$ cat src/rtl/gpio_in_filter.sv
// gpio_in_filter: per-pin synchronizer, debounce, edge-event pending flags and level irq.
// Define GPIO_IN_DEBOUNCE_EN to build the debounce counters; otherwise stable follows s2 directly.
module gpio_in_filter #(
   parameter int N = 8,
   parameter int DEBOUNCE_CYCLES = 16
) (
   input  logic         clk_i,
   input  logic         rst_i,
   input  logic [N-1:0] pins_i,
   input  logic [N-1:0] dir_i,
   input  logic [N-1:0] rise_en_i,
   input  logic [N-1:0] fall_en_i,
   input  logic [N-1:0] irq_en_i,
   input  logic [N-1:0] clr_i,
   output logic [N-1:0] val_o,
   output logic [N-1:0] pend_o,
   output logic         irq_o
);
   if (DEBOUNCE_CYCLES < 2 || DEBOUNCE_CYCLES > 65536) begin : g_bad_cycles
      $error("DEBOUNCE_CYCLES out of range 2..65536");
   end
   logic [N-1:0] s1, s2, stable, prev, pend, rise, fall;
   always_ff @(posedge clk_i) begin
      s1 <= rst_i ? '0 : pins_i;
      s2 <= rst_i ? '0 : s1;
   end
`ifdef GPIO_IN_DEBOUNCE_EN
   localparam int CW = $clog2(DEBOUNCE_CYCLES);
   logic [CW-1:0] cnt [N];
   // any return of s2 to the accepted level throws the partial count away
   always_ff @(posedge clk_i) begin
      for (int i = 0; i < N; i++) begin
         if (rst_i) begin
            cnt[i] <= '0;
            stable[i] <= 1'b0;
         end else if (s2[i] == stable[i]) begin
            cnt[i] <= '0;
         end else if (cnt[i] == CW'(DEBOUNCE_CYCLES - 1)) begin
            cnt[i] <= '0;
            stable[i] <= s2[i];
         end else begin
            cnt[i] <= cnt[i] + CW'(1);
         end
      end
   end
`else
   always_ff @(posedge clk_i) begin
      stable <= rst_i ? '0 : s2;
   end
`endif
   assign rise = stable & ~prev;
   assign fall = ~stable & prev;
   // a new event outranks a coincident clear
   always_ff @(posedge clk_i) begin
      if (rst_i) begin
         prev <= '0;
         pend <= '0;
      end else begin
         prev <= stable;
         pend <= (pend & ~clr_i) | (dir_i & ((rise & rise_en_i) | (fall & fall_en_i)));
      end
   end
   assign val_o  = stable;
   assign pend_o = pend;
   assign irq_o  = |(pend & irq_en_i);
endmodule

$ cat config.mk
export PLATFORM = asap7
export DESIGN_NAME = gpio_in_filter
export DESIGN_NICKNAME = d
export VERILOG_FILES = /design/src/rtl/gpio_in_filter.sv
export SDC_FILE = /design/constraint.sdc
export NUM_CORES = 1
export LEC_CHECK = 0
export BUFFER_PORTS_ARGS = -buffer_cell BUFx4_ASAP7_75t_R
export CORE_MARGIN = 1.5
export CORE_UTILIZATION = 35
export CORNER = TC
export CTS_CLUSTER_DIAMETER = 10
export DETAILED_ROUTE_END_ITERATION = 8
export SYNTH_ARGS = -nofsm -noshare
export SYNTH_HDL_FRONTEND = slang
export SYNTH_SLANG_ARGS = --single-unit
export TNS_END_PERCENT = 50
$ cat constraint.sdc
# times in ps, capacitances in fF
create_clock -name clk_i -period 312 [get_ports clk_i]
set_input_delay 15.6 -clock clk_i [delete_from_list [all_inputs] [get_ports clk_i]]
set_output_delay 15.6 -clock clk_i [all_outputs]
set_load 10 [all_outputs]
==> results_dict.tcl, run 1 <==
set metrics [dict create \
    status "completed" \
    tritoncts "built" \
    tightestPinTransition_ps 73.3 \
    cts_buffers 5 \
    grt_max_degree 26 \
    yosysWarnings 1 \
    syn-mean-instance-area_um2 0.141 \
    nNetsFinal 290 \
    grt_pass1_wl_um 648 \
    required_ps 296 \
    rsz0062_at_grt "no" \
    ant_nets 0 \
    dieArea_um2 114 \
    setup_viol 0 \
    leakagePower_nw 29.6 \
    crit_path_max_fanout 2 \
    worstPathArrival_ps 230 \
    start_kind "flop" \
    first_pass_iters 2 \
    dr_wl_m4_um 48 \
    hpwl_um 331 \
    clk_path_buf_depth 2 \
    period_minus_slack_ps 245 \
    fin_area_um2 30.7 \
    min_to "pend_o[3]" \
    clk_pin_slew_ps 32 \
    start_util_pct 37.1 \
    wl_m3_um 152 \
    synth_area_leaders "DFFHQNx1 (57%), NOR2x1 (14%), OA21x2 (7.9%)" \
    fp-row-count 27 \
    maxCapViolations 0 \
    insertion_delay_ps 50 \
    gr-usage-m3_pct 7.29 \
    min_period_over_period_pct 78.6 \
    fp.dieW_um 10.7 \
    busiest_layer "M2" \
    vias 1417 \
    m4_usage_pct 2.51 \
    cp-end-kind "output port" \
    core_area_um2 55.5 \
    wl_um 413 \
    use_m2_pct 10.7 \
    drc 0 \
    hold_viol_final 0 \
    avgViaCountPerCell 4.85 \
    clock_sinks 40 \
    reg2reg_from "val_o[7]" \
    antenna_cells 0 \
    drive_above_1_share_pct 57.6 \
    yosys.cell_types.count 12 \
    hp-class "in -> reg" \
    ys_ff_latch 40 \
    htree_levels 2 \
    relSlewSlack_pct 77.1 \
    postCtsSetupBuffers 0 \
    drv_slew 0 \
    whs_path_depth 3 \
    wl_per_cell_um 1.41 \
    synth_top_cell_by_area "DFFHQNx1" \
    ioPinCount 67 \
    cts.root.buffer_cell "BUFx2" \
    finalSetupTns_ps 0 \
    io_buffers 66 \
    grt_remaining_overflow 0 \
    clock-skew-final_ps 3.23 \
    track_usage_pct 4.60 \
    synthesis.area_um2 20.6 \
    area_delta_synth_final_pct 49.0 \
    syn-num-nets 196 \
    drt-m2-wl_um 182 \
    max_clock_freq_ghz 4.08 \
    path_class "reg -> out" \
    dpl-instance-area_um2 28.5 \
    netlist_instances 146 \
    reg2reg_slack_ps 154 \
    synth.yosys.seq_area_share_pct 56.7 \
    r2r_cells 4 \
    first_global_vias 1432 \
    die_h_um 10.7 \
    drt-initial-drc-count 21 \
    place.gp.congestion 0.489 \
    hp-start "dir_i[3]" \
    r2r-end "pend_o[7]" \
    yosysTopAreaCellShare_pct 56.7 \
    power_density_nw_per_um2 8320 \
    ir_worst_vdd_mv 2.03 \
]
## flip-flops by register name (all words and copies together), names as in the netlist
signal	cells
pend_o	8
s2	8
val_o	8
prev	8
s1	8
## report_power, final
group          internal (mW)  switching (mW)  leakage [nW]
clock network         0.0166          0.0418         0.341
registers              0.155         0.00270          8.90
logic                 0.0244          0.0150          20.4
total                  0.196          0.0595          29.6
## worst max-delay path, stage by stage (launching register included)
cell and delay [ps]:
DFFHQNx1 68, INVx3 10, AO22x1 27, OR4x1 37, BUFx4 37
## how the worst max path moves through the flow
stage | slack, ps | to | cells past startpoint | startpoint
detailed placement | 126 | irq_o | 4 | pend_o[0]
CTS | 64 | irq_o | 4 | pend_o[0]
global route | 57 | irq_o | 4 | pend_o[0]
finish | 67 | irq_o | 4 | pend_o[0]
global placement | 128 | irq_o | 4 | pend_o[0]
floorplan | 105 | irq_o | 3 | pend_o[5]
## cells in the final DEF (no fill, tap or decap)
master	synthesis	layout
BUFx4	0	66
DFFHQNx1	40	40
NOR2x1	32	32
BUFx2	0	30
INVx2	16	16
AND3x1	16	16
OA21x2	16	16
INVx1	8	8
AND2x2	8	8
AO22x1	4	4
INVx3	1	1
OR4x1	1	1
## Yosys cell counts, drive strengths merged
| cell type | number |
|---|---|
| AND2 | 8 |
| AND3 | 16 |
| AO22 | 4 |
| BUF | 4 |
| DFFHQN | 40 |
| INV | 25 |
| NOR2 | 32 |
| OA21 | 16 |
| OR4 | 1 |
## timing repair
action,CTS,global route
hold buffers,17,8
endpoints found under the setup margin,0,0
resized for setup,0,0
endpoints found under the hold margin,18,8
## through the flow
step                instances  worst slack [ps]  util, %  hold slack (ps)  total power [mW]
finish                    292              66.8     55.3             5.30             0.255
global route              292              57.0     55.3            0.481             0.264
CTS                       284              63.7     54.2             1.70             0.256
detailed placement        262               126     51.3             46.2             0.198
global placement          262               128     51.3             46.1             0.198
floorplan                 146               105        -             21.6             0.179
## layout make-up
cell class,count,area (um^2)
Timing Repair Buffer,91,8.56
Fill cell,262,24.8
Sequential cell,40,11.7
Clock buffer,5,0.365
Inverter,25,1.36
Tap cell,54,1.57
Multi-Input combinational cell,77,7.16
## kinds of logic after synthesis
group / share of synthesized area (%)
flops: 56.7
simple gates: 24.3
compound gates: 10.5
buf+inv: 8.57
## layer usage
layer | vias to the layer above | share of wire, %
M1 | 635 | -
M6 | 0 | 0
M5 | 0 | 7.0
M7 | - | 0
M3 | 84 | 37
M4 | 24 | 12
M2 | 674 | 44
(Power assumes the default switching activity.)
==> run 2, diff against run 1 <==
==> constraint.sdc (replaced) <==
# times in ps, capacitances in fF
create_clock -name clk_i -period 240 [get_ports clk_i]
set_input_delay 12 -clock clk_i [delete_from_list [all_inputs] [get_ports clk_i]]
set_output_delay 12 -clock clk_i [all_outputs]
set_load 10 [all_outputs]
==> run 2 against run 1 <==
Against the previous run:
- register-to-register slack lost 91 ps
- utilization grew 2.6 points
- sequential power grew 30%
- design area grew 4.7%
- sequential share of layout area shrank 1.7 points
- die area is the same
- routed wire length grew 1.9%
- final cell count grew 4.8%
- global-route usage grew 0.21 points
- power grew 50%
==> results_dict.tcl, run 2 (synthesized netlist as in run 1, its figures left out) <==
set metrics [dict create \
    r2r_cells 5 \
    insertion_delay_ps 53 \
    clock_sinks 40 \
    period_minus_slack_ps 233 \
    grt_max_degree 26 \
    cp-startpoint "pend_o[6]" \
    fin_area_um2 32.1 \
    drive_above_1_share_pct 60.3 \
    max_clock_freq_ghz 4.28 \
    clock-skew-final_ps 4.80 \
    fp.dieW_um 10.7 \
    antenna_cells 0 \
    io_buffers 66 \
    hold_viol_final 0 \
    place.gp.congestion 0.488 \
    nNetsFinal 301 \
    drv_slew 0 \
    clk_pin_slew_ps 36 \
    hp-class "in -> reg" \
    power_density_nw_per_um2 11900 \
    hp-start "rst_i" \
    core_area_um2 55.5 \
    first_global_vias 1565 \
    place_ws_ps 57.8 \
    cp_num_cells 4 \
    relSlewSlack_pct 77.2 \
    critPathBufInv 2 \
    fp-row-count 27 \
    required_ps 228 \
    first_pass_iters 3 \
    dieArea_um2 114 \
    hpwl_um 332 \
    die_h_um 10.7 \
    start_kind "flop" \
    ir_worst_vdd_mv 2.66 \
    vias 1501 \
    cpPeakStageDelay_ps 65 \
    grt_pass1_wl_um 686 \
    min_period_over_period_pct 97.3 \
    reg2reg_slack_ps 64 \
    reg2reg_from "val_o[7]" \
    fin_ws_ps 6.51 \
    drc 0 \
    maxCapViolations 0 \
    grt_remaining_overflow 0 \
    post-route-util_pct 57.8 \
    cp-end-kind "output port" \
    wl_um 421 \
    leakagePower_nw 32.2 \
    ant_nets 0 \
    area_delta_synth_final_pct 55.9 \
    total_power_mw 0.383 \
    clk_path_buf_depth 2 \
    path_cells "INVx2, AO22x1, OR4x1, BUFx6f" \
    setup_viol 0 \
    start_util_pct 37.1 \
    tritoncts "built" \
    slowest_stage "DFFHQNx1" \
    ioPinCount 67 \
    worstPathArrival_ps 221 \
    drt-initial-drc-count 38 \
    layout_common_cells "BUFx4 (65), DFFHQNx1 (40), BUFx2 (38)" \
    cts.root.buffer_cell "BUFx2" \
    r2r-end "pend_o[7]" \
    dpl-instance-area_um2 28.5 \
    status "completed" \
    rsz0062_at_grt "yes" \
    path_class "reg -> out" \
    crit_path_max_fanout 2 \
    wl_per_cell_um 1.38 \
    fill_cells 302 \
    tightestPinTransition_ps 72.9 \
    track_usage_pct 4.81 \
    crit_end "irq_o" \
    avgViaCountPerCell 4.91 \
    htree_levels 2 \
    cts_buffers 5 \
    final_common_cell "BUFx4" \
    cpLargestDelayFamily "flip-flops" \
]
-- run 2: how the worst min path moves through the flow --
stage	to	slack [ps]	cells after the start
2_1_floorplan	s1[0]	18	1
3_3_place_gp	s1[3]	43	2
3_5_place_dp	s1[1]	43	2
4_1_cts	s2[1]	8	3
5_1_grt	s2[4]	5	3
6_report	s2[1]	9	3
-- run 2: timing repair --
action,CTS,global route
gates resized for setup,2,1
setup endpoints to repair,1,1
hold buffers,33,0
endpoints found under the hold margin,40,0
setup buffers,1,2
pin swaps,0,3
-- run 2: metrics by stage --
stage,hold WS (ps),cells,TNS (ps)
floorplan,18.0,146,0
global placement,42.5,262,0
detailed placement,42.6,262,0
CTS,7.88,304,0
global route,5.48,306,-2.83
finish,8.90,306,0
-- run 2: power by group --
| group | total, mW | switching, mW | internal, mW | leakage [nW] |
|---|---|---|---|---|
| combinational | 0.0525 | 0.0199 | 0.0325 | 22.2 |
| sequential | 0.204 | 0.00353 | 0.201 | 8.90 |
| clock | 0.126 | 0.0625 | 0.0636 | 1.09 |
-- run 2: final cells by class --
type	instances	area, um^2	area share (%)
inverter	25	1.36	4.22
timing repair buffer	102	9.45	29.4
multi-input combinational	77	7.17	22.3
tap	54	1.57	4.90
sequential	40	11.7	36.3
clock buffer	8	0.889	2.77
-- run 2: layer usage --
layer | track usage (%) | up-vias | wire (um)
M6 | 0 | 0 | 0
M5 | 2.30 | 0 | 28
M1 | - | 660 | -
M7 | 0 | - | 0
M2 | 10.7 | 735 | 183
M3 | 8.37 | 82 | 163
M4 | 2.40 | 24 | 45
-- run 2: worst reg2reg max path, stage by stage (launching register included) --
cell      delay (ps)
DFFHQNx1          69
INVx2             14
AND3x1            25
OA21x2            21
OA21x2            19
BUFx2             17
==> run 3, diff against run 2 <==
--- a/config.mk
+++ b/config.mk
@@ -6,6 +6,7 @@
 export NUM_CORES = 1
 export LEC_CHECK = 0
 export BUFFER_PORTS_ARGS = -buffer_cell BUFx4_ASAP7_75t_R
+export CORE_ASPECT_RATIO = 0.5
 export CORE_MARGIN = 1.5
 export CORE_UTILIZATION = 35
 export CORNER = TC
==> run 3 against run 2 <==
Against the previous run:
- routed wire length is 9.0% lower
- via count is 2.4% lower
- global-route usage is 0.66 points lower
- final cell count is 5.9% lower
- clock-buffer cell count is 1 lower
- critical path type unchanged
==> results_dict.tcl, run 3 (synthesized netlist as in run 1, its figures left out) <==
set metrics [dict create \
    status "completed" \
    ant_nets 0 \
    required_ps 228 \
    drive_above_1_share_pct 59.6 \
    clock-skew-final_ps 3.07 \
    gr-usage-m3_pct 7.05 \
    max_clock_freq_ghz 4.28 \
    drv_slew 0 \
    finalSetupTns_ps 0 \
    fp-row-count 19 \
    fp.dieW_um 13.8 \
    tightestPinTransition_ps 80.2 \
    clk_pin_slew_ps 23 \
    drc 0 \
    wl_um 383 \
    power_density_nw_per_um2 13100 \
    fill_cells 278 \
    area_delta_synth_final_pct 54.4 \
    whs_path_depth 3 \
    path_cells "INVx3, AO22x1, OR4x1, BUFx4f" \
    start_kind "flop" \
    cpLargestDelayFamily "flip-flops" \
    nNetsFinal 300 \
    rsz0062_at_grt "no" \
    start_util_pct 37.2 \
    r2r-end "pend_o[1]" \
    first_pass_iters 2 \
    clock_sinks 40 \
    setup_viol 0 \
    tritoncts "built" \
    avgViaCountPerCell 5.09 \
    slowest_stage "DFFHQNx1" \
    r2r_cells 5 \
    grt_pass1_wl_um 611 \
    use_m2_pct 7.96 \
    dp.cells 246 \
    insertion_delay_ps 55 \
    m4_usage_pct 1.94 \
    critPathBufInv 2 \
    busiest_layer "M2" \
    reg2reg_from "val_o[1]" \
    dieArea_um2 117 \
    fin_area_um2 31.8 \
    cts.root.buffer_cell "BUFx4" \
    min_to "pend_o[2]" \
    first_global_vias 1408 \
    die_h_um 8.42 \
    grt_max_degree 26 \
    grt_remaining_overflow 0 \
    crit_path_max_fanout 2 \
    dpl-instance-area_um2 28.0 \
    wl_per_cell_um 1.33 \
    relSlewSlack_pct 74.9 \
    htree_levels 2 \
    vias 1465 \
    path_class "reg -> out" \
    period_minus_slack_ps 234 \
    cts_buffers 5 \
    ioPinCount 67 \
    hpwl_um 320 \
    layout_common_cells "BUFx4 (70), DFFHQNx1 (40), NOR2x1 (32), BUFx2 (32)" \
    antenna_cells 0 \
    place.gp.congestion 0.497 \
    worstPathArrival_ps 222 \
    cp-end-kind "output port" \
    ir_worst_vdd_mv 6.64 \
    track_usage_pct 4.14 \
    hp-class "in -> reg" \
    stdcell_count 288 \
    io_buffers 66 \
    cpPeakStageDelay_ps 63 \
    clk_path_buf_depth 2 \
    reg2reg_slack_ps 67 \
    leakagePower_nw 32.3 \
    hp-start "dir_i[2]" \
    maxCapViolations 0 \
    min_period_over_period_pct 97.4 \
    final_common_cell "BUFx4" \
    drt-initial-drc-count 49 \
    core_area_um2 55.4 \
    hold_viol_final 0 \
]
[run 3: what timing repair did]
action	in CTS	in global routing
hold endpoints to repair	40	2
hold buffers	30	2
setup endpoints to repair	1	0
gates resized for setup	1	0
setup buffers	3	0
[run 3: where the power goes]
part | switching (mW) | leakage (nW) | internal, mW
Sequential | 0.00352 | 8.90 | 0.202
Combinational | 0.0195 | 21.8 | 0.0326
Clock | 0.0625 | 1.62 | 0.0965
[run 3: per-layer routing]
layer  up-vias  part of all wire [%]  routed length (um)
M7           -                     0                   0
M6           0                     0                   0
M1         657                     -                   -
M2         686                    40                 152
M3          74                    38                 144
M5           0                    14                  55
M4          48                   7.8                  30
[run 3: worst reg2reg max path, stage by stage, from the launching register on]
cell	delay, ps
DFFHQNx1	66
INVx2	14
AND3x1	25
OA21x2	21
OA21x2	20
BUFx2	17
[run 3: how the worst max path moves through the flow]
stage	cells after the start	to	slack, ps	startpoint
after floorplan	3	irq_o	37	pend_o[5]
after global placement	4	irq_o	60	pend_o[0]
after detailed placement	4	irq_o	59	pend_o[0]
after CTS	4	irq_o	5	pend_o[0]
after global routing	4	irq_o	0.3	pend_o[1]
final	4	irq_o	6	pend_o[0]
[run 3: cell type report]
class	instances	area, um^2	area share [%]
Timing Repair Buffer	101	9.35	29.4
Multi-Input combinational cell	77	7.16	22.5
Inverter	25	1.36	4.27
Clock buffer	7	1.15	3.62
Sequential cell	40	11.7	36.7
Tap cell	38	1.11	3.49
[run 3: per-stage QoR]
step,power [mW],worst slack (ps),hold WS (ps),utilization (%)
3_5_place_dp,0.258,59.0,42.6,50.6
2_1_floorplan,0.233,36.9,18.0,-
6_report,0.416,6.20,1.84,57.4
4_1_cts,0.420,4.50,0.0706,57.1
5_1_grt,0.426,0.327,0.535,57.4
3_3_place_gp,0.258,60.3,42.6,50.6
